## src/rtl/cpu_multicycle_param_if.sv

```systemverilog
// cpu_multicycle_param_if: instruction-fetch and data-memory handshake bundle
interface cpu_multicycle_param_if #(
  parameter int DATA_W = 16,
  parameter int ADDR_W = 8,
  parameter int INS_W  = 16
);
  logic              ins_req;
  logic [ADDR_W-1:0] ins_addr;
  logic              ins_ack;
  logic [INS_W-1:0]  ins;
  logic              mem_req;
  logic              mem_we;
  logic [ADDR_W-1:0] mem_addr;
  logic [DATA_W-1:0] mem_wdata;
  logic [DATA_W-1:0] mem_rdata;
  logic              mem_ack;
  modport master (
    output ins_req, ins_addr, mem_req, mem_we, mem_addr, mem_wdata,
    input  ins_ack, ins, mem_rdata, mem_ack
  );
  modport slave (
    input  ins_req, ins_addr, mem_req, mem_we, mem_addr, mem_wdata,
    output ins_ack, ins, mem_rdata, mem_ack
  );
endinterface

```

## src/rtl/cpu_multicycle_param.sv

```systemverilog
// cpu_multicycle_param: parametrised multi-cycle CPU with fetch and data-memory handshakes
module cpu_multicycle_param #(
  parameter int DATA_W = 16,
  parameter int ADDR_W = 8,
  parameter int REG_AW = 2,
  parameter int IMM_W  = 8
) (
  input  logic clk,
  input  logic rst,
  input  logic en_in,
  cpu_multicycle_param_if.master bus,
  output logic retire,
  output logic halted,
  output logic flag_z,
  output logic flag_c
);
  localparam int NREG  = 2 ** REG_AW;
  localparam int INS_W = 4 + 2 * REG_AW + IMM_W;
  localparam logic [2:0] S_IDLE  = 3'd0;
  localparam logic [2:0] S_FETCH = 3'd1;
  localparam logic [2:0] S_EXEC  = 3'd2;
  localparam logic [2:0] S_MEM   = 3'd3;
  localparam logic [2:0] S_HALT  = 3'd4;
  logic [2:0]        state_q, state_d;
  logic [ADDR_W-1:0] pc_q, pc_d, mem_addr_q, mem_addr_d;
  logic [INS_W-1:0]  ins_q, ins_d;
  logic [DATA_W-1:0] regs_q [NREG];
  logic [DATA_W-1:0] regs_d [NREG];
  logic [DATA_W-1:0] mem_wdata_q, mem_wdata_d;
  logic              z_q, z_d, c_q, c_d, retire_q, retire_d, mem_we_q, mem_we_d;
  logic [3:0]        op;
  logic [REG_AW-1:0] rd, rs;
  logic [IMM_W-1:0]  imm;
  logic [DATA_W-1:0] rd_v, rs_v, sx, zx;
  logic [DATA_W:0]   alu;
  logic              is_mem, wr_en, fl_en;
  assign {op, rd, rs, imm} = ins_q;
  assign rd_v   = regs_q[rd];
  assign rs_v   = regs_q[rs];
  assign sx     = DATA_W'($signed(imm));
  assign zx     = DATA_W'(imm);
  assign is_mem = op == 4'h8 || op == 4'h9;
  assign wr_en  = op inside {[4'h1:4'h7], 4'hC, 4'hD};
  assign fl_en  = op inside {[4'h1:4'h5], 4'h7, 4'hC, 4'hD};
  // ALU: carry/borrow rides in the extra top bit so flags fall out of one result
  always_comb begin
    case (op)
      4'h1:    alu = {1'b0, rd_v} + {1'b0, rs_v};
      4'h2:    alu = {1'b0, rd_v} - {1'b0, rs_v};
      4'h3:    alu = {1'b0, rd_v & rs_v};
      4'h4:    alu = {1'b0, rd_v | rs_v};
      4'h5:    alu = {1'b0, rd_v ^ rs_v};
      4'h6:    alu = {1'b0, zx};
      4'h7:    alu = {1'b0, rd_v} + {1'b0, sx};
      4'hC:    alu = {rd_v, 1'b0};
      4'hD:    alu = {rd_v[0], 1'b0, rd_v[DATA_W-1:1]};
      default: alu = {1'b0, rd_v};
    endcase
  end
  // control FSM: fetch, execute, optional memory phase; all architectural updates here
  always_comb begin
    state_d     = state_q;
    pc_d        = pc_q;
    ins_d       = ins_q;
    regs_d      = regs_q;
    z_d         = z_q;
    c_d         = c_q;
    retire_d    = 1'b0;
    mem_we_d    = mem_we_q;
    mem_addr_d  = mem_addr_q;
    mem_wdata_d = mem_wdata_q;
    case (state_q)
      S_IDLE:  state_d = en_in ? S_FETCH : S_IDLE;
      S_FETCH: begin
        ins_d   = bus.ins_ack ? bus.ins : ins_q;
        state_d = bus.ins_ack ? S_EXEC : S_FETCH;
      end
      S_EXEC: begin
        retire_d    = !is_mem;
        state_d     = is_mem ? S_MEM : op == 4'hF ? S_HALT : S_FETCH;
        pc_d        = op == 4'hA ? ADDR_W'(imm) :
                      op == 4'hB && z_q ? pc_q + ADDR_W'(1) + ADDR_W'($signed(imm)) :
                      op == 4'hF ? pc_q : pc_q + ADDR_W'(1);
        mem_we_d    = op == 4'h9;
        mem_addr_d  = ADDR_W'(rs_v + sx);
        mem_wdata_d = rd_v;
        if (wr_en) regs_d[rd] = alu[DATA_W-1:0];
        z_d = fl_en ? alu[DATA_W-1:0] == '0 : z_q;
        c_d = fl_en ? alu[DATA_W] : c_q;
      end
      S_MEM: begin
        if (bus.mem_ack && !mem_we_q) regs_d[rd] = bus.mem_rdata;
        retire_d = bus.mem_ack;
        state_d  = bus.mem_ack ? S_FETCH : S_MEM;
      end
      default: state_d = state_q;
    endcase
  end
  // state registers with asynchronous active-low clear
  always_ff @(posedge clk or negedge rst) begin
    if (!rst) begin
      state_q     <= S_IDLE;
      pc_q        <= '0;
      ins_q       <= '0;
      regs_q      <= '{default: '0};
      z_q         <= 1'b0;
      c_q         <= 1'b0;
      retire_q    <= 1'b0;
      mem_we_q    <= 1'b0;
      mem_addr_q  <= '0;
      mem_wdata_q <= '0;
    end else begin
      state_q     <= state_d;
      pc_q        <= pc_d;
      ins_q       <= ins_d;
      regs_q      <= regs_d;
      z_q         <= z_d;
      c_q         <= c_d;
      retire_q    <= retire_d;
      mem_we_q    <= mem_we_d;
      mem_addr_q  <= mem_addr_d;
      mem_wdata_q <= mem_wdata_d;
    end
  end
  assign bus.ins_req   = state_q == S_FETCH;
  assign bus.ins_addr  = pc_q;
  assign bus.mem_req   = state_q == S_MEM;
  assign bus.mem_we    = state_q == S_MEM && mem_we_q;
  assign bus.mem_addr  = mem_addr_q;
  assign bus.mem_wdata = mem_wdata_q;
  assign retire        = retire_q;
  assign halted        = state_q == S_HALT;
  assign flag_z        = z_q;
  assign flag_c        = c_q;
endmodule

```

## src/flat_wrapper.sv

```systemverilog
// flat-port wrapper written by rule: the top's interface ports become plain ports
module cpu_multicycle_param_flat 
#(
  parameter int DATA_W = 16,
  parameter int ADDR_W = 8,
  parameter int REG_AW = 2,
  parameter int IMM_W  = 8
)
  (clk, rst, en_in, retire, halted, flag_z, flag_c, bus_ins_req, bus_ins_addr, bus_mem_req, bus_mem_we, bus_mem_addr, bus_mem_wdata, bus_ins_ack, bus_ins, bus_mem_rdata, bus_mem_ack);
  cpu_multicycle_param_if #(.DATA_W(DATA_W), .ADDR_W(ADDR_W), .INS_W(16)) bus_i ();
  input  logic clk;
  input  logic rst;
  input  logic en_in;
  output logic retire;
  output logic halted;
  output logic flag_z;
  output logic flag_c;
  output wire logic [$bits(bus_i.ins_req)-1:0] bus_ins_req;
  output wire logic [$bits(bus_i.ins_addr)-1:0] bus_ins_addr;
  output wire logic [$bits(bus_i.mem_req)-1:0] bus_mem_req;
  output wire logic [$bits(bus_i.mem_we)-1:0] bus_mem_we;
  output wire logic [$bits(bus_i.mem_addr)-1:0] bus_mem_addr;
  output wire logic [$bits(bus_i.mem_wdata)-1:0] bus_mem_wdata;
  input wire logic [$bits(bus_i.ins_ack)-1:0] bus_ins_ack;
  input wire logic [$bits(bus_i.ins)-1:0] bus_ins;
  input wire logic [$bits(bus_i.mem_rdata)-1:0] bus_mem_rdata;
  input wire logic [$bits(bus_i.mem_ack)-1:0] bus_mem_ack;
  assign bus_ins_req = bus_i.ins_req;
  assign bus_ins_addr = bus_i.ins_addr;
  assign bus_mem_req = bus_i.mem_req;
  assign bus_mem_we = bus_i.mem_we;
  assign bus_mem_addr = bus_i.mem_addr;
  assign bus_mem_wdata = bus_i.mem_wdata;
  assign bus_i.ins_ack = bus_ins_ack;
  assign bus_i.ins = bus_ins;
  assign bus_i.mem_rdata = bus_mem_rdata;
  assign bus_i.mem_ack = bus_mem_ack;
  cpu_multicycle_param #(.DATA_W(DATA_W), .ADDR_W(ADDR_W), .REG_AW(REG_AW), .IMM_W(IMM_W)) u_core (.clk(clk), .rst(rst), .en_in(en_in), .bus(bus_i), .retire(retire), .halted(halted), .flag_z(flag_z), .flag_c(flag_c));
endmodule
```

## config.mk

```make
export PLATFORM = ihp-sg13g2
export DESIGN_NAME = cpu_multicycle_param_flat
export DESIGN_NICKNAME = d
export VERILOG_FILES = /design/src/rtl/cpu_multicycle_param_if.sv /design/src/rtl/cpu_multicycle_param.sv /design/src/flat_wrapper.sv
export SDC_FILE = /design/constraint.sdc
export NUM_CORES = 1
export LEC_CHECK = 0
export BUFFER_PORTS_ARGS = -buffer_cell sg13g2_buf_2
export CAP_MARGIN = 20
export CORE_MARGIN = 24
export CORE_UTILIZATION = 30
export CTS_CLUSTER_SIZE = 8
export DETAILED_ROUTE_END_ITERATION = 8
export SLEW_MARGIN = 20
export SYNTH_ARGS = -nofsm -noshare
export SYNTH_HDL_FRONTEND = slang
export SYNTH_SLANG_ARGS = --single-unit
```

## constraint.sdc

```tcl
create_clock -name clk -period 3.9 [get_ports clk]
set_clock_uncertainty 0.05 [all_clocks]
set_input_delay 0.39 -clock clk [delete_from_list [all_inputs] [get_ports clk]]
set_output_delay 0.39 -clock clk [all_outputs]
set_load 0.01 [all_outputs]
```

## ihp-sg13g2_excerpts/config.mk

```make
# From ihp-sg13g2/config.mk (excerpt)
# The design's config.mk overrides what is set with ?=.
export DONT_USE_CELLS += \
sg13g2_lgcp_1 \
sg13g2_sighold \
sg13g2_slgcp_1 \
sg13g2_dfrbp_2
export IO_PLACER_V ?= Metal2
export IO_PLACER_H ?= Metal3
export MIN_ROUTING_LAYER    ?= Metal2
export MAX_ROUTING_LAYER    ?= Metal5
```

## ihp-sg13g2_excerpts/tech.lef

```lef
# From ihp-sg13g2/lef/sg13g2_tech.lef (excerpt)
LAYER Metal2
  TYPE ROUTING ;
  DIRECTION VERTICAL ;
  PITCH 0.48 ;
  WIDTH 0.20 ;
END Metal2
LAYER Metal3
  TYPE ROUTING ;
  DIRECTION HORIZONTAL ;
  PITCH 0.42 ;
  WIDTH 0.20 ;
END Metal3
LAYER Metal4
  TYPE ROUTING ;
  DIRECTION VERTICAL ;
  PITCH 0.48 ;
  WIDTH 0.20 ;
END Metal4
LAYER Metal5
  TYPE ROUTING ;
  DIRECTION HORIZONTAL ;
  PITCH 0.42 ;
  WIDTH 0.20 ;
END Metal5
# From ihp-sg13g2/lef/sg13g2_stdcell.lef (excerpt)
SITE CoreSite
  CLASS CORE ;
  SIZE 0.48 BY 3.78 ;
END CoreSite
```

## ihp-sg13g2_excerpts/setRC.tcl

```tcl
# From ihp-sg13g2/setRC.tcl (excerpt)
# Resistance in kohm and capacitance in pF, per um of wire. Final timing uses extracted values instead.
set_layer_rc -layer Metal2 -resistance 2.53519E-03 -capacitance 1.69121E-04
set_layer_rc -layer Metal3 -resistance 1.54329E-03 -capacitance 1.82832E-04
set_layer_rc -layer Metal4 -resistance 6.31424E-04 -capacitance 1.66454E-04
set_layer_rc -layer Metal5 -resistance 6.84051E-04 -capacitance 8.57431E-05
set_wire_rc -signal -resistance 2.07259E-03 -capacitance 1.73072E-04
set_wire_rc -clock -resistance 2.48603E-03 -capacitance 1.44812E-04
```

## ihp-sg13g2_excerpts/cells.lib

```liberty
/* Excerpt of the cell library that the flow read, with its values unchanged. It holds, for a
   selection of cell families, the type with the most total area after synthesis of the first run.
   Some cells of the worst setup path after synthesis of the first run are included. Some of that
   path's arcs have their delay table, in full. Of an arc's conditions, only those that set its
   delay on the path are kept. Further tables are examples, with their first few index points only.
   Other cells, attributes and tables are omitted. */
/* ihp-sg13g2/lib/sg13g2_stdcell_typ_1p20V_25C.lib */
library (sg13g2_stdcell_typ_1p20V_25C) {
  delay_model : table_lookup;
  capacitive_load_unit (1,pf);
  leakage_power_unit : "1pW";
  time_unit : "1ns";
  voltage_unit : "1V";
  nom_temperature : 25;
  nom_voltage : 1.2;
  operating_conditions (sg13g2_stdcell_typ_1p20V_25C) {
    process : 1;
    temperature : 25;
    voltage : 1.2;
  }
  power_lut_template (POWER_7x7ds1) {
    variable_1 : input_transition_time;
    variable_2 : total_output_net_capacitance;
  }
  lu_table_template (TIMING_DELAY_7x7ds1) {
    variable_1 : input_net_transition;
    variable_2 : total_output_net_capacitance;
  }
  power_lut_template (passive_POWER_7x1ds1) {
    variable_1 : input_transition_time;
  }
  cell (sg13g2_a221oi_1) {
    area : 14.5152;
    pin (Y) {
      direction : "output";
      function : "!((A1*A2)+(B1*B2)+C1)";
      max_capacitance : 0.3;
      timing () {
        related_pin : "A2";
        timing_sense : negative_unate;
        timing_type : combinational;
        when : "(A1 * B1 * !B2 * !C1)";
        cell_rise (TIMING_DELAY_7x7ds1) {
          index_1 ("0.0186, 0.0966, 0.174, 0.3294, 0.6408, 1.263, 2.5074");
          index_2 ("0.001, 0.0234, 0.039, 0.0648, 0.108, 0.18, 0.3");
          values ( \
            "0.118621, 0.318279, 0.455509, 0.682144, 1.06126, 1.69295, 2.74547", \
            "0.148888, 0.349803, 0.48724, 0.714417, 1.09371, 1.72585, 2.77782", \
            "0.16945, 0.373222, 0.510878, 0.738071, 1.11769, 1.74922, 2.80309", \
            "0.200227, 0.415539, 0.554807, 0.782205, 1.16219, 1.79458, 2.84683", \
            "0.241427, 0.486626, 0.633852, 0.867223, 1.24912, 1.88153, 2.93511", \
            "0.2868, 0.592015, 0.759565, 1.01333, 1.41199, 2.05194, 3.10514", \
            "0.339234, 0.742133, 0.949066, 1.24206, 1.68704, 2.36914, 3.44898" \
          );
        }
      }
    }
    pin (A1) {
      direction : "input";
      capacitance : 0.00296655;
      rise_capacitance : 0.00294125;
      fall_capacitance : 0.00299185;
    }
    pin (A2) {
      direction : "input";
      capacitance : 0.00300247;
      rise_capacitance : 0.00305076;
      fall_capacitance : 0.00295419;
    }
    pin (B1) {
      direction : "input";
      capacitance : 0.00292453;
      rise_capacitance : 0.00291621;
      fall_capacitance : 0.00293285;
    }
    pin (B2) {
      direction : "input";
      capacitance : 0.00302059;
      rise_capacitance : 0.00308525;
      fall_capacitance : 0.00295594;
    }
    pin (C1) {
      direction : "input";
      capacitance : 0.0028559;
      rise_capacitance : 0.00293337;
      fall_capacitance : 0.00277843;
    }
  }
  cell (sg13g2_buf_1) {
    area : 7.2576;
    cell_leakage_power : 110.317;
    pin (X) {
      direction : "output";
      function : "A";
      max_capacitance : 0.3;
    }
    pin (A) {
      direction : "input";
      capacitance : 0.00226339;
      rise_capacitance : 0.00229273;
      fall_capacitance : 0.00223405;
    }
  }
  cell (sg13g2_dfrbpq_1) {
    area : 48.9888;
    cell_leakage_power : 510.516;
    pin (Q) {
      direction : "output";
      function : "IQ";
      max_capacitance : 0.3;
    }
    pin (CLK) {
      direction : "input";
      capacitance : 0.00276968;
      rise_capacitance : 0.00296935;
      fall_capacitance : 0.00253673;
      internal_power () {
        rise_power (passive_POWER_7x1ds1) {
          index_1 ("0.0186, 0.0966");
          values ( \
            "0.0110468, 0.0106605" \
          );
        }
      }
    }
    pin (D) {
      direction : "input";
      capacitance : 0.00141962;
      rise_capacitance : 0.00140953;
      fall_capacitance : 0.00142972;
    }
    pin (RESET_B) {
      direction : "input";
      capacitance : 0.00508666;
      rise_capacitance : 0.00509659;
      fall_capacitance : 0.00507838;
    }
    ff (IQ,IQN) {
      clear : "RESET_B'";
      clocked_on : "CLK";
      next_state : "D";
    }
  }
  cell (sg13g2_mux2_1) {
    area : 18.144;
    cell_leakage_power : 246.339;
    pin (X) {
      direction : "output";
      function : "(!S*A0)+(S*A1)";
      max_capacitance : 0.3;
      internal_power () {
        related_pin : "S";
        rise_power (POWER_7x7ds1) {
          index_1 ("0.0186, 0.0966, 0.174");
          index_2 ("0.001, 0.0234");
          values ( \
            "0.00907677, 0.00945737", \
            "0.00898543, 0.00934673", \
            "0.00895423, 0.00924473" \
          );
        }
      }
    }
    pin (A0) {
      direction : "input";
      capacitance : 0.00278055;
      rise_capacitance : 0.00282301;
      fall_capacitance : 0.00273808;
    }
    pin (A1) {
      direction : "input";
      capacitance : 0.00288461;
      rise_capacitance : 0.0029269;
      fall_capacitance : 0.00284232;
    }
    pin (S) {
      direction : "input";
      capacitance : 0.00505031;
      rise_capacitance : 0.00509659;
      fall_capacitance : 0.00500403;
    }
  }
  cell (sg13g2_nand2_1) {
    area : 7.2576;
    cell_leakage_power : 81.2456;
    pin (Y) {
      direction : "output";
      function : "!(A*B)";
      max_capacitance : 0.3;
    }
    pin (A) {
      direction : "input";
      capacitance : 0.00288593;
      rise_capacitance : 0.00292764;
      fall_capacitance : 0.00284422;
    }
    pin (B) {
      direction : "input";
      capacitance : 0.00297812;
      rise_capacitance : 0.00309603;
      fall_capacitance : 0.0028602;
    }
  }
  cell (sg13g2_o21ai_1) {
    area : 9.072;
    cell_leakage_power : 126.64;
    pin (Y) {
      direction : "output";
      function : "!((A1+A2)*B1)";
      max_capacitance : 0.3;
    }
    pin (A1) {
      direction : "input";
      capacitance : 0.00337155;
      rise_capacitance : 0.00346418;
      fall_capacitance : 0.00327892;
    }
    pin (A2) {
      direction : "input";
      capacitance : 0.0033406;
      rise_capacitance : 0.00352754;
      fall_capacitance : 0.00315366;
    }
    pin (B1) {
      direction : "input";
      capacitance : 0.00320963;
      rise_capacitance : 0.00329962;
      fall_capacitance : 0.00311964;
    }
  }
  cell (sg13g2_or2_1) {
    area : 9.072;
    pin (X) {
      direction : "output";
      function : "(A+B)";
      max_capacitance : 0.3;
      timing () {
        related_pin : "B";
        timing_sense : positive_unate;
        timing_type : combinational;
        cell_rise (TIMING_DELAY_7x7ds1) {
          index_1 ("0.0186, 0.0966, 0.174, 0.3294, 0.6408, 1.263, 2.5074");
          index_2 ("0.001, 0.0234, 0.039, 0.0648, 0.108, 0.18, 0.3");
          values ( \
            "0.0521907, 0.117816, 0.161141, 0.232647, 0.352077, 0.551049, 0.882594", \
            "0.0863646, 0.152687, 0.196159, 0.267878, 0.387377, 0.586647, 0.917926", \
            "0.107793, 0.174958, 0.218268, 0.289655, 0.40913, 0.608383, 0.940146", \
            "0.137422, 0.208057, 0.251153, 0.322367, 0.44155, 0.640166, 0.97187", \
            "0.17784, 0.256269, 0.299015, 0.369789, 0.488455, 0.687615, 1.01918", \
            "0.228646, 0.320902, 0.363674, 0.434384, 0.553135, 0.751489, 1.08225", \
            "0.29044, 0.405485, 0.452266, 0.524548, 0.644337, 0.84397, 1.17449" \
          );
        }
      }
    }
    pin (A) {
      direction : "input";
      capacitance : 0.00246875;
      rise_capacitance : 0.0024593;
      fall_capacitance : 0.00247819;
    }
    pin (B) {
      direction : "input";
      capacitance : 0.00229712;
      rise_capacitance : 0.00234896;
      fall_capacitance : 0.00224527;
    }
  }
}
```

After elaboration in Yosys (flattened, before gate mapping)

Cells that the tools add are included.

Bits in registers: 119
Bits in latches: 0
Memory bits (writable): 0
Memory bits (read-only): 0
Output and inout port bits: 39
Memories: 0

Add/sub/neg operators: 6
$mul: 0
Div/mod/pow operators: 0
$lt $le $gt $ge: 6
Equal/unequal tests: 21
Shift-type cells: 0
Mux-type cells: 24
Bitwise gates (word level): 5
Reductions and logical operators: 19

Operators by type and width:

| operator                                                        | number |
|---|---|
| one-hot mux 17 bit (9 select lines)                             | 1 |
| bitwise mux 64 bit                                              | 2 |
| two-way mux 64 bit                                              | 2 |
| one-hot mux 64 bit (2 select lines)                             | 1 |
| two-way mux 16 bit                                              | 5 |
| binary-select mux 16 bit (select 2 bit)                         | 2 |
| adder 16 x 16 -> 17 bit                                         | 2 |
| demux 16 bit (select 2 bit)                                     | 1 |
| == test 4 bit (second input constant)                           | 7 |
| two-way mux 8 bit                                               | 3 |
| subtractor 16 x 16 -> 17 bit                                    | 1 |
| adder 8 bit                                                     | 2 |
| bitwise AND 16 bit                                              | 1 |
| == test 4 x 3 -> 1 bit (second input constant)                  | 4 |
| logical NOT 16 bit                                              | 1 |
| OR 16 bit                                                       | 1 |
| XOR 16 bit                                                      | 1 |
| one-hot mux 3 bit (4 select lines)                              | 1 |
| adder 8 x 1 -> 8 bit (second input constant)                    | 1 |
| == test 4 x 2 -> 1 bit (second input constant)                  | 2 |
| less-or-equal comparator 4 x 3 -> 1 bit (second input constant) | 2 |
| nonzero test 4 bit                                              | 2 |
| == test 3 x 2 -> 1 bit (second input constant)                  | 2 |
| greater-or-equal comparator 3 bit (second input constant)       | 2 |
| other kinds (20)                                                | 32 |

Logic depth before layout (Yosys ltp)

Gate-level depths: netlist of the first run.

Depth after elaboration: 9
Gate-level depth with buffers: 18
Mapped depth without buffers: 13

Worst setup path before layout of the first run

No wires, ideal clock.

Kind: register to register
Start point: reg u_core.ins_q[8]
End point: reg u_core.regs_q[11] in the netlist's numbering
Library setup time: 0.122 ns
Arrival: 2.370 ns
Required time: 3.728 ns
Path slack: 1.358 ns
Stages on the path, launching flop included: 19
Period minus slack after synthesis: 2.542 ns
Cells stage by stage: dfrbpq_1 buf_16 mux4_1 buf_4 or4_1 buf_4 xnor2_1 o21ai_1 or2_1 nand3_1 a22oi_1 buf_4 nand2b_1 buf_8 o21ai_1 xnor2_1 a221oi_1 a21oi_2 mux2_1

Cells in the longest elaborated chain, start to end: 9

RTL lines:

| item                                                    | RTL line                    | source |
|---|---|---|
| start: declaration                                      | cpu_multicycle_param.sv:26  | `logic [INS_W-1:0] ins_q, ins_d;` |
| start signal: assignment                                | cpu_multicycle_param.sv:115 | `ins_q <= ins_d;` |
| inverter 2 -> 3 bit (implied by the code) *             | cpu_multicycle_param.sv:39  | `assign rs_v = regs_q[rs];` |
| binary-select mux 16 bit (select 2 bit) *               | cpu_multicycle_param.sv:39  |  |
| two-way mux 16 bit (implied by the code) * (2 in a row) | cpu_multicycle_param.sv:39  |  |
| subtractor 16 x 16 -> 17 bit (tied with other cells)    | cpu_multicycle_param.sv:49  | `4'h2: alu = {1'b0, rd_v} - {1'b0, rs_v};` |
| one-hot mux 17 bit (9 select lines) *                   | cpu_multicycle_param.sv:47  | `case (op)` |
| bitwise mux 64 bit *                                    | cpu_multicycle_param.sv:87  | `if (wr_en) regs_d[rd] = alu[DATA_W-1:0];` |
| two-way mux 64 bit *                                    | cpu_multicycle_param.sv:87  |  |
| one-hot mux 64 bit (2 select lines) *                   | cpu_multicycle_param.sv:72  | `case (state_q)` |
| end signal: assignment                                  | cpu_multicycle_param.sv:116 | `regs_q <= regs_d;` |
| end: declaration                                        | cpu_multicycle_param.sv:27  | `logic [DATA_W-1:0] regs_q [NREG];` |

Every way passes the cells marked *; elsewhere a longest branch is shown, timed or not. The select of a mux whose other input is x is not followed.
A chain may end at the register's enable or synchronous reset.

Final worst setup path of the first run

Start point: reg u_core.ins_q[8]
End point: reg u_core.regs_q[59] in the netlist's numbering

The elaborated chain is that of the path after synthesis.

Cells and area after synthesis of the first run, for the excerpt's cell types

Cells by type:

| library cell                  | number | area of all instances (sq um) |
|---|---|---|
| dfrbpq_1                      | 119    | 5,829.7 |
| mux2_1                        | 96     | 1,741.8 |
| o21ai_1                       | 122    | 1,106.8 |
| nand2_1                       | 103    | 747.5 |
| buf_1                         | 78     | 566.1 |
| a221oi_1                      | 26     | 377.4 |
| or2_1                         | 15     | 136.1 |
| types not in the excerpt (27) | 540    | 6,356.1 |
| all cells                     | 1,099  | 16,861.5 |

Cell delays on the worst setup path before layout of the first run

No wires, ideal clock.

Kind: register to register
Clock arrival at the launching flip-flop: 0.0000 ns

Arcs:

| library cell | arc    | transitions | input slew (ns) | load (pF) | cell delay (ns) |
|---|---|---|---|---|---|
| dfrbpq_1     | CLK->Q | rise->rise  | 0.0000          | 0.0173    | 0.1948 |
| buf_16       | A->X   | rise->rise  | 0.0798          | 0.0670    | 0.0988 |
| mux4_1       | S0->X  | rise->fall  | 0.0331          | 0.0036    | 0.2114 |
| buf_4        | A->X   | fall->fall  | 0.0402          | 0.0301    | 0.0931 |
| or4_1        | B->X   | fall->fall  | 0.0382          | 0.0066    | 0.2097 |
| buf_4        | A->X   | fall->fall  | 0.0536          | 0.0331    | 0.1016 |
| xnor2_1      | A->Y   | fall->fall  | 0.0407          | 0.0032    | 0.0906 |
| o21ai_1      | A2->Y  | fall->rise  | 0.0422          | 0.0107    | 0.1367 |
| or2_1        | B->X   | rise->rise  | 0.1447          | 0.0092    | 0.1240 |
| nand3_1      | B->Y   | rise->fall  | 0.0507          | 0.0029    | 0.0758 |
| a22oi_1      | B1->Y  | fall->rise  | 0.0649          | 0.0039    | 0.0925 |
| buf_4        | A->X   | rise->rise  | 0.0786          | 0.0262    | 0.1237 |
| nand2b_1     | A_N->Y | rise->rise  | 0.0451          | 0.0087    | 0.0860 |
| buf_8        | A->X   | rise->rise  | 0.0598          | 0.0238    | 0.0848 |
| o21ai_1      | A1->Y  | rise->fall  | 0.0272          | 0.0113    | 0.0933 |
| xnor2_1      | A->Y   | fall->fall  | 0.0848          | 0.0030    | 0.1098 |
| a221oi_1     | A2->Y  | fall->rise  | 0.0507          | 0.0093    | 0.2053 |
| a21oi_2      | A2->Y  | rise->fall  | 0.1864          | 0.0113    | 0.1162 |
| mux2_1       | A0->X  | fall->fall  | 0.0758          | 0.0014    | 0.1218 |

Arrival: 2.3700 ns
Required time: 3.7280 ns
Path slack: 1.3580 ns

==> reports/results.md, run 1 <==
| Metric | This run |
| --- | --- |
| Endpoint kind of the worst setup timing path | flop |
| Aggregate global-route resource usage | 0.0683 |
| Grt Metal2 use | 0.162 |
| Die Outline Area | 81,300 µm² |
| Most common library cell in the layout ignoring fill and taps | sg13g2_o21ai_1 |
| Final-layout setup total negative slack | 0 ps |
| Maximum clock rate | 297 MHz |
| Smallest hold slack | 132 ps |
| Maximum number of pins on one net before global-route repair | 17 |
| Most frequent cells in the layout | 122 x sg13g2_o21ai_1, 119 x sg13g2_dfrbpq_1, 103 x sg13g2_nand2_1, 101 x sg13g2_buf_1, 96 x sg13g2_mux2_1 |
| Violated checks | max-fanout violations |
| Count of final max-slew check failures | 0 |
| Number of well taps | 0 |
| Gate family responsible for the most delay along the worst path | simple AND/OR/NAND/NOR gates |
| Number of diodes added for antenna fixing | 0 |
| Rows | 62 |
| Post-route standard cell area excluding fillers | 18,800 µm² |
| TritonCTS clock tree | built |
| Rel. slew slack | 0.770 |
| Final hold vios | 0 |
| ANT nets after route | 0 |
| DIE HEIGHT | 285 µm |
| Clock transition at the registers of the reported paths | 30 ps |
| Insertion delay of the later-clocked pin in the worst-skew pair | 370 ps |
| Length of the first detailed-routing pass in iterations | 5 |
| Worst Path Arrival | 3560 ps |
| Remaining global-route overflow | 0 |
| Filler cell count | 3,579 |
| Number of synthesized register bits | 119 |
| Post-synthesis cell area | 16,900 µm² |
| Number of antenna violations at the first check in global routing | 0 |
| Worst slew pin tran | 576 ps |
| Instance area after placement | 17,300 µm² |
| Final setup violation count | 0 |
| Num CTS Buffers | 49 |
| Minimum clock period | 3370 ps |
| Count of max-cap constraint violations | 0 |
| Critical path's slowest cell | sg13g2_a221oi_1 |
| Initial standard-cell utilization of the core | 0.304 |
| Layout cell share with drive strength beyond 1 | 0.108 |
| Wirelength, routed | 42,600 µm |
| DRT iter0 DRCs | 612 |
| Buffers and inverters on the worst path | 1 |
| Highest net fanout along the worst path | 8 |
| CP cell instances | mux4_1 > buf_1 > or4_1 > nor3_1 > nand3b_1 > nand2_1 > and2_1 > a21oi_1 > nand2b_1 > o21ai_1 > xnor2_1 > a221oi_1 > a21oi_2 > mux2_1 |
| Total I/O pin count | 76 |
| Core Region | 55,500 µm² |
| Post-cts sizing count | 0 |
| Data required time at the worst endpoint | 4090 ps |
| Final net count | 1,257 |
| Average wire per cell in the routed design | 34.7 µm |
| Mean Syn Cell Area | 15.3 µm² |
| Final HPWL DP | 33,200 µm |
| Number of sinks handled by clock tree synthesis | 119 |
| Register area share after synthesis | 0.346 |
| Setup crit start kind | flop |
| Routing usage on Metal4 | 0.00121 |
| Most used DFF post-synth | sg13g2_dfrbpq_1 |
| Run status | complete, but fails checks |
| Worst R2R Setup Slack | 530 ps |
| CTS hold repair buffers | 0 |
| Final core area utilization | 0.340 |
| Final weighted congestion in routability-driven placement | 0.506 |
| Vias in the first global route | 8,810 |
| Detailed-route DRC error count | 0 |
| Synthesized Nets | 1,136 |
| Max H-tree Level | 5 |
| Layout Area Growth over Synthesis | 11.7% |
| Tcrit/Tclk final | 0.863 |
| Count of vias placed by the detailed router | 8,866 |
| Metal3 Use GR | 0.114 |
| Grt peak-use layer | Metal2 |
| Count of buffers from port buffering | 75 |
| Setup fix buffers added after clock tree synthesis | 0 |
| Count of cell types in the netlist | 34 |
| Total number of yosys warnings | 1 |
| Post-DR vias/cell | 7.23 |
| First-pass GRT wire length | 64,200 µm |
| Clock tree buffer depth | 3 |
| Longest individual stage delay on the worst path | 340 ps |
| Worst Path Class, Setup | reg2reg |
| Hold WC Path Type | in2reg |
| CTS root buffer | sg13g2_buf_8 |
| Die boundary width | 285 µm |
| Number of max-fanout violations in the final report | 1 |
| Setup repair after global routing missed its margin | false |
| Cell count after synthesis | 1,099 |
-- worst reg2reg max path: cells and delay by family (launching register included) --
kind / cells / stage delay, ps
buffers and inverters: 1 / 170
AOI/OAI and AO/OA: 4 / 890
muxes: 2 / 480
and+or+nand+nor: 6 / 1180
xor gates and xnor gates: 1 / 170
DFF: 1 / 300
-- metrics by stage --
step / cells / setup slack [ps]
floorplan: 1099 / 1360
global placement: 1169 / 668
detailed placement: 1169 / 625
CTS: 1227 / 560
global route: 1227 / 313
finish: 1227 / 534
-- flip-flops by register name, indices dropped and copies added, names as in the netlist, 3 cells and up --
name,cells
u_core.regs_q,64
u_core.bus.mem_wdata,16
u_core.ins_q,16
u_core.bus.ins_addr,8
u_core.bus.mem_addr,8
u_core.state_q,3
-- area by class of cell --
class                      instances  area, µm²  area share
timing repair buffer             178       1440      0.0763
sequential                       119       5830       0.309
clock inverter                     9       49.0     0.00260
multi-input combinational        827       9770       0.519
inverter                          45        245      0.0130
clock buffer                      49       1500      0.0798
-- logic make-up after synthesis --
family	synth area share
XOR/XNOR	0.0379
buffers and inverters	0.0747
multiplexers	0.178
AND/OR/NAND/NOR	0.197
AO/OA/AOI/OAI	0.167
flip-flops	0.346
-- routing by layer --
layer | part of all wire | wire (µm)
Metal4 | 0.047 | 2000
Metal5 | 0.0029 | 125
Metal3 | 0.47 | 20000
Metal2 | 0.48 | 20400
-- final timing paths --
kind                                               start                  endpoint  cells after the start
max in group asynchronous                            rst    u_core.bus.mem_addr[7]                      5
worst max-delay path                     u_core.ins_q[8]         u_core.regs_q[59]                     14
worst min register to register  u_core.bus.mem_wdata[10]  u_core.bus.mem_wdata[10]                      2
worst max register to register           u_core.ins_q[8]         u_core.regs_q[59]                     14
worst min-delay path                          bus_ins[3]           u_core.ins_q[3]                      3
min in group asynchronous                            rst          u_core.ins_q[10]                      1
-- synthesized netlist by cell type (7+ instances only) --
| library cell | n | area, µm² |
|---|---|---|
| sg13g2_nor2_1 | 76 | 552 |
| sg13g2_and2_1 | 27 | 245 |
| sg13g2_buf_4 | 11 | 160 |
| sg13g2_a21o_1 | 22 | 279 |
| sg13g2_nand3_1 | 37 | 336 |
| sg13g2_xor2_1 | 14 | 203 |
| sg13g2_mux2_1 | 96 | 1740 |
| sg13g2_dfrbpq_1 | 119 | 5830 |
| sg13g2_and3_1 | 11 | 140 |
| sg13g2_or2_1 | 15 | 136 |
| sg13g2_a21oi_1 | 60 | 544 |
| sg13g2_and4_1 | 9 | 131 |
| sg13g2_a22oi_1 | 41 | 445 |
| sg13g2_mux4_1 | 33 | 1260 |
| sg13g2_xnor2_1 | 30 | 435 |
| sg13g2_nand2_1 | 103 | 748 |
| sg13g2_o21ai_1 | 122 | 1110 |
| sg13g2_inv_1 | 45 | 245 |
| sg13g2_nand2b_1 | 14 | 127 |
| sg13g2_buf_2 | 14 | 127 |
| sg13g2_nand3b_1 | 7 | 88.9 |
| sg13g2_nand4_1 | 11 | 120 |
| sg13g2_buf_1 | 78 | 566 |
| sg13g2_a221oi_1 | 26 | 377 |
| sg13g2_nor3_1 | 34 | 308 |
| sg13g2_nor2b_1 | 12 | 109 |
| sg13g2_nor4_1 | 9 | 98.0 |
Power of run 1 is left out: the tool's default activity adds up to more than one toggle a clock period on the data nets, which glitch-free logic cannot reach.
==> run 2: changes to the inputs <==
--- a/config.mk
+++ b/config.mk
@@ -8,9 +8,10 @@
 export BUFFER_PORTS_ARGS = -buffer_cell sg13g2_buf_2
 export CAP_MARGIN = 20
 export CORE_MARGIN = 24
-export CORE_UTILIZATION = 30
+export CORE_UTILIZATION = 50
 export CTS_CLUSTER_SIZE = 8
 export DETAILED_ROUTE_END_ITERATION = 8
+export PLACE_DENSITY = 0.69
 export SLEW_MARGIN = 20
 export SYNTH_ARGS = -nofsm -noshare
 export SYNTH_HDL_FRONTEND = slang
==> run 2 against run 1 <==
Non-clock buffer count is the same. Register-to-register slack got worse by 100 ps. Critical path type unchanged. The run still ends with max-fanout violations unresolved. Design area about the same. Via count is 0.54% lower.
==> reports/results.md, run 2 (synthesized netlist as in run 1, its figures left out) <==
| Metric | This run | vs previous |
| --- | --- | --- |
| Instance count after placement with tap cells included | 1,169 | unchanged |
| Final HPWL DP | 30,300 µm | was 33,200 µm |
| DRT iter0 DRCs | 572 | was 612 |
| Worst Path Class, Setup | reg2reg | unchanged |
| Count of max-cap constraint violations | 0 | unchanged |
| Setup fix buffers added after clock tree synthesis | 0 | unchanged |
| Final-layout setup total negative slack | 0 ps | unchanged |
| Wl on Metal2 | 18,000 µm | was 20,400 µm |
| Run status | complete, but fails checks | unchanged |
| Average wire per cell in the routed design | 31.7 µm | was 34.7 µm |
| Post-DR vias/cell | 7.19 | was 7.23 |
| Maximum number of pins on one net before global-route repair | 17 | unchanged |
| Cell mode on critical path | sg13g2_o21ai_1 |  |
| Most frequent cells in the layout | 122 x sg13g2_o21ai_1, 119 x sg13g2_dfrbpq_1, 103 x sg13g2_nand2_1, 102 x sg13g2_buf_1, 96 x sg13g2_mux2_1 | was 122 x sg13g2_o21ai_1, 119 x sg13g2_dfrbpq_1, 103 x sg13g2_nand2_1, 101 x sg13g2_buf_1, 96 x sg13g2_mux2_1 |
| Layout Area Growth over Synthesis | 11.7% | about the same |
| Count of vias placed by the detailed router | 8,818 | was 8,866 |
| Clock tree buffer depth | 3 | unchanged |
| TritonCTS clock tree | built | unchanged |
| Initial standard-cell utilization of the core | 0.518 | was 0.304 |
| Buffers and inverters on the worst path | 2 | was 1 |
| Post-cts sizing count | 0 | unchanged |
| First-pass GRT wire length | 60,400 µm | was 64,200 µm |
| CP cell instances | buf_1 > mux4_1 > or4_1 > buf_1 > o21ai_1 > a221oi_1 > o21ai_1 > a221oi_1 > o21ai_1 > nand3_1 > a21o_1 > a221oi_1 > and4_1 > nand3_1 > o21ai_1 | was mux4_1 > buf_1 > or4_1 > nor3_1 > nand3b_1 > nand2_1 > and2_1 > a21oi_1 > nand2b_1 > o21ai_1 > xnor2_1 > a221oi_1 > a21oi_2 > mux2_1 |
| Number of well taps | 0 | unchanged |
| Violated checks | max-fanout violations | unchanged |
| Tcrit/Tclk final | 0.889 | was 0.863 |
| Longest individual stage delay on the worst path | 330 ps | was 340 ps |
| Final weighted congestion in routability-driven placement | 0.518 | was 0.506 |
| Die boundary width | 232 µm | was 285 µm |
| Register with the most flip-flops | u_core.regs_q | unchanged |
| Count of buffers from port buffering | 75 | unchanged |
| Maximum clock rate | 288 MHz | was 297 MHz |
| Instance area after placement | 17,300 µm² | about the same |
| Final net count | 1,257 | unchanged |
| Num CTS Buffers | 49 | unchanged |
| Number of diodes added for antenna fixing | 0 | unchanged |
| Insertion delay of the later-clocked pin in the worst-skew pair | 370 ps | about the same |
| Aggregate global-route resource usage | 0.0951 | was 0.0683 |
| Wirelength, routed | 38,800 µm | was 42,600 µm |
| ANT nets after route | 0 | unchanged |
| Setup repair after global routing missed its margin | false | unchanged |
| Critical path's slowest cell | sg13g2_mux4_1 | was sg13g2_a221oi_1 |
| Worst R2R Setup Slack | 430 ps | was 530 ps |
| Post-route standard cell area excluding fillers | 18,800 µm² | about the same |
| Endpoint kind of the worst setup timing path | flop | unchanged |
| Worst slew pin tran | 537 ps | was 576 ps |
| Final cell count without fillers | 1,227 | unchanged |
| Number of max-fanout violations in the final report | 1 | unchanged |
| Filler cell count | 1,723 | was 3,579 |
| Setup crit start kind | flop | unchanged |
| DIE HEIGHT | 232 µm | was 285 µm |
| Area of combinational cells with multiple inputs | 9770 µm² | unchanged |
| Worst Path Arrival | 3650 ps | was 3560 ps |
| Total I/O pin count | 76 | unchanged |
| Top Metal Used | Metal5 | unchanged |
| Data required time at the worst endpoint | 4090 ps | about the same |
| Final hold vios | 0 | unchanged |
| CTS hold repair buffers | 0 | unchanged |
| Number of antenna violations at the first check in global routing | 0 | unchanged |
| Die Outline Area | 53,700 µm² | was 81,300 µm² |
| Max H-tree Level | 5 | unchanged |
| Core Region | 32,600 µm² | was 55,500 µm² |
| Most common library cell in the layout ignoring fill and taps | sg13g2_o21ai_1 | unchanged |
| Total length of routed Metal3 wires | 18,900 µm | was 20,000 µm |
| Rel. slew slack | 0.786 | was 0.770 |
| Remaining global-route overflow | 0 | unchanged |
| Max reg flops | 64 | unchanged |
| Flip-flop and latch area | 5830 µm² | unchanged |
| Highest net fanout along the worst path | 8 | unchanged |
| CTS root buffer | sg13g2_buf_8 | unchanged |
| Clock transition at the registers of the reported paths | 30 ps | about the same |
| Final core area utilization | 0.578 | was 0.340 |
| Vias in the first global route | 8,870 | was 8,810 |
| Number of sinks handled by clock tree synthesis | 119 | unchanged |
| Final setup violation count | 0 | unchanged |
| Metal4 wire len | 1890 µm | was 2000 µm |
| Gate family responsible for the most delay along the worst path | compound AO/OA/AOI/OAI gates | was simple AND/OR/NAND/NOR gates |
| Layout cell share with drive strength beyond 1 | 0.108 | about the same |
| Count of final max-slew check failures | 0 | unchanged |
| Minimum clock period | 3470 ps | was 3370 ps |
| Rows | 47 | was 62 |
| Length of the first detailed-routing pass in iterations | 5 | unchanged |
| Detailed-route DRC error count | 0 | unchanged |
| Hold WC Path Type | in2reg | unchanged |
==> run 2: area by class of cell <==
cell class              instances  area share
clock buffers                  49      0.0799
clock inverters                 9     0.00260
inverters                      45      0.0130
multi-input cells             827       0.519
flip-flops and latches        119       0.310
repair buffers                178      0.0759
==> run 2: worst reg2reg max path: cells and delay by family (launching register included) <==
| family | cells | stage delay, ps |
|---|---|---|
| AOI/OAI and AO/OA | 8 | 1400 |
| buffers and inverters | 2 | 500 |
| DFF | 1 | 270 |
| muxes | 1 | 330 |
| and+or+nand+nor | 4 | 790 |
==> run 2: path summary, 6_finish.rpt <==
| path | startpoint | end | depth (start not counted) |
|---|---|---|---|
| min in group asynchronous | rst | u_core.flag_z | 1 |
| worst min register to register | u_core.bus.mem_addr[5] | u_core.bus.mem_addr[5] | 2 |
| max in group asynchronous | rst | u_core.bus.mem_addr[1] | 5 |
| worst max register to register | u_core.ins_q[8] | u_core.flag_z | 15 |
| worst max-delay path | u_core.ins_q[8] | u_core.flag_z | 15 |
| worst min-delay path | bus_ins[2] | u_core.ins_q[2] | 3 |
==> run 2: per-stage QoR <==
| stage | hold WS, ps | worst slack (ps) |
|---|---|---|
| after floorplan | 222 | 1360 |
| after global placement | 222 | 604 |
| after detailed placement | 225 | 555 |
| after CTS | 110 | 544 |
| after global routing | 90.7 | 265 |
| final | 132 | 433 |
==> run 2: layer usage <==
| layer | up-vias | GRT usage |
|---|---|---|
| Metal1 | 4322 | - |
| Metal2 | 4150 | 0.218 |
| Metal3 | 340 | 0.167 |
| Metal4 | 6 | 0.000804 |
| Metal5 | - | 0 |
Power of run 2 is left out for the same reason.
==> run 3: changes to the inputs <==
--- a/config.mk
+++ b/config.mk
@@ -11,7 +11,7 @@
 export CORE_UTILIZATION = 50
 export CTS_CLUSTER_SIZE = 8
 export DETAILED_ROUTE_END_ITERATION = 8
-export PLACE_DENSITY = 0.69
+export PLACE_DENSITY = 0.68
 export SLEW_MARGIN = 20
 export SYNTH_ARGS = -nofsm -noshare
 export SYNTH_HDL_FRONTEND = slang
==> run 3 against run 2 <==
The run still ends with max-fanout violations unresolved. Count of clock-buffer cells in the layout is the same. Sequential share of layout area about the same. Global-route usage about the same. Wire length fell by 0.44%. Register-to-register slack got worse by 40 ps. Design area hardly changed. Utilization barely moved. Flip-flop and latch count stayed put. Fmax decreased by 1.2%. Non-clock buffer count shrank 4. Critical path type unchanged. Highest routed layer unchanged.
==> reports/results.md, run 3 (synthesized netlist as in run 1, its figures left out) <==
| Metric | This run | vs previous |
| --- | --- | --- |
| Count of max-cap constraint violations | 0 | unchanged |
| Number of max-fanout violations in the final report | 1 | unchanged |
| Data required time at the worst endpoint | 4090 ps | about the same |
| Max reg flops | 64 | unchanged |
| Number of antenna violations at the first check in global routing | 0 | unchanged |
| Register with the most flip-flops | u_core.regs_q | unchanged |
| Violated checks | max-fanout violations | unchanged |
| First-pass GRT wire length | 60,300 µm | was 60,400 µm |
| Longest individual stage delay on the worst path | 320 ps | was 330 ps |
| Number of diodes added for antenna fixing | 0 | unchanged |
| Rel. slew slack | 0.772 | was 0.786 |
| Vias in the first global route | 8,777 | was 8,870 |
| Initial standard-cell utilization of the core | 0.518 | unchanged |
| Number of well taps | 0 | unchanged |
| Length of the first detailed-routing pass in iterations | 5 | unchanged |
| Area of combinational cells with multiple inputs | 9790 µm² | was 9770 µm² |
| Final HPWL DP | 30,000 µm | was 30,300 µm |
| Remaining global-route overflow | 0 | unchanged |
| Rows | 47 | unchanged |
| Worst slew pin tran | 572 ps | was 537 ps |
| Final hold vios | 0 | unchanged |
| Hold WC Path Type | in2reg | unchanged |
| Endpoint kind of the worst setup timing path | flop | unchanged |
| Filler cell count | 1,783 | was 1,723 |
| DIE HEIGHT | 232 µm | unchanged |
| Final setup violation count | 0 | unchanged |
| ANT nets after route | 0 | unchanged |
| Worst Path Class, Setup | reg2reg | unchanged |
| Flip-flop and latch area | 5830 µm² | unchanged |
| Count of buffers from port buffering | 75 | unchanged |
| Setup fix buffers added after clock tree synthesis | 0 | unchanged |
| Average wire per cell in the routed design | 31.6 µm | was 31.7 µm |
| Die boundary width | 232 µm | unchanged |
| Wirelength, routed | 38,700 µm | was 38,800 µm |
| Setup crit start kind | flop | unchanged |
| CTS hold repair buffers | 0 | unchanged |
| DRT iter0 DRCs | 565 | was 572 |
| Clock transition at the registers of the reported paths | 20 ps | was 30 ps |
| Maximum clock rate | 285 MHz | was 288 MHz |
| Detailed-route DRC error count | 0 | unchanged |
| Max H-tree Level | 5 | unchanged |
| Minimum clock period | 3510 ps | was 3470 ps |
| Count of final max-slew check failures | 0 | unchanged |
| Highest net fanout along the worst path | 8 | unchanged |
| Total I/O pin count | 76 | unchanged |
| Most common library cell in the layout ignoring fill and taps | sg13g2_o21ai_1 | unchanged |
| Aggregate global-route resource usage | 0.0952 | was 0.0951 |
| Core Region | 32,600 µm² | unchanged |
| Tcrit/Tclk final | 0.899 | was 0.889 |
| Post-cts sizing count | 0 | unchanged |
| Final-layout setup total negative slack | 0 ps | unchanged |
| Number of sinks handled by clock tree synthesis | 119 | unchanged |
| Num CTS Buffers | 49 | unchanged |
| Final weighted congestion in routability-driven placement | 0.511 | was 0.518 |
| Buffers and inverters on the worst path | 2 | unchanged |
| Layout cell share with drive strength beyond 1 | 0.110 | was 0.108 |
| Final net count | 1,253 | was 1,257 |
| Post-DR vias/cell | 7.08 | was 7.19 |
| Cell mode on critical path | sg13g2_o21ai_1 | unchanged |
| Most frequent cells in the layout | 122 x sg13g2_o21ai_1, 119 x sg13g2_dfrbpq_1, 103 x sg13g2_nand2_1, 96 x sg13g2_mux2_1, 96 x sg13g2_buf_1 | was 122 x sg13g2_o21ai_1, 119 x sg13g2_dfrbpq_1, 103 x sg13g2_nand2_1, 102 x sg13g2_buf_1, 96 x sg13g2_mux2_1 |
| Setup repair after global routing missed its margin | false | unchanged |
| Die Outline Area | 53,700 µm² | unchanged |
| Layout Area Growth over Synthesis | 11.6% | was 11.7% |
| Run status | complete, but fails checks | unchanged |
| Count of vias placed by the detailed router | 8,660 | was 8,818 |
| TritonCTS clock tree | built | unchanged |
| Maximum number of pins on one net before global-route repair | 17 | unchanged |
| Worst Path Arrival | 3690 ps | was 3650 ps |
| Gate family responsible for the most delay along the worst path | simple AND/OR/NAND/NOR gates | was compound AO/OA/AOI/OAI gates |
| CTS root buffer | sg13g2_buf_8 | unchanged |
| Insertion delay of the later-clocked pin in the worst-skew pair | 370 ps | about the same |
| Clock tree buffer depth | 3 | unchanged |
| CP cell instances | buf_1 > buf_1 > mux4_1 > or4_1 > o21ai_1 > nand4_1 > and2_1 > a21o_1 > o21ai_1 > nand3_1 > a21o_1 > a221oi_1 > and4_1 > nand3_1 > o21ai_1 | was buf_1 > mux4_1 > or4_1 > buf_1 > o21ai_1 > a221oi_1 > o21ai_1 > a221oi_1 > o21ai_1 > nand3_1 > a21o_1 > a221oi_1 > and4_1 > nand3_1 > o21ai_1 |
| Critical path's slowest cell | sg13g2_or4_1 | was sg13g2_mux4_1 |
-- run 3: cell types whose count changed in the layout (fill, tap and decap cells not counted), sizes merged --
cell	delta
buf	-4
-- run 3: layout make-up --
cell class,instances,share of cell area
multi-input cells,827,0.520
flip-flops and latches,119,0.310
clock buffers,49,0.0799
repair buffers,174,0.0746
inverters,45,0.0130
clock inverters,9,0.00260
-- run 3: tightest hold or removal path, delay by kind of cell --
kind	cells	cell delay, ps
buffers and inverters	1	60
AND/OR/NAND/NOR	1	30
AO/OA/AOI/OAI	1	40
-- run 3: path summary, 6_finish.rpt --
path                                             start                 endpoint  slack [ps]  depth (start not counted)
max in group asynchronous                          rst         u_core.regs_q[1]        2580                          5
min in group asynchronous                          rst  u_core.bus.mem_wdata[1]         230                          1
worst max-delay path                   u_core.ins_q[8]            u_core.flag_z         390                         15
worst min-delay path                       bus_ins[13]         u_core.ins_q[13]         140                          3
worst min register to register  u_core.bus.mem_addr[5]   u_core.bus.mem_addr[5]         230                          2
worst max register to register         u_core.ins_q[8]            u_core.flag_z         390                         15
-- run 3: through the flow --
stage / util / area [µm²] / std cells / hold slack, ps / worst slack (ps)
floorplan: - / 16900 / 1099 / 222 / 1360
global placement: 0.530 / 17300 / 1165 / 223 / 496
detailed placement: 0.530 / 17300 / 1165 / 226 / 375
CTS: 0.577 / 18800 / 1223 / 113 / 326
global route: 0.578 / 18800 / 1223 / 107 / 134
finish: 0.578 / 18800 / 1223 / 137 / 392
-- run 3: per-layer routing --
| layer | GRT usage | wire length [µm] |
|---|---|---|
| Metal3 | 0.164 | 18700 |
| Metal2 | 0.221 | 18100 |
| Metal4 | 0.00121 | 1870 |
| Metal5 | 0 | 35 |
Power of run 3 is left out for the same reason.
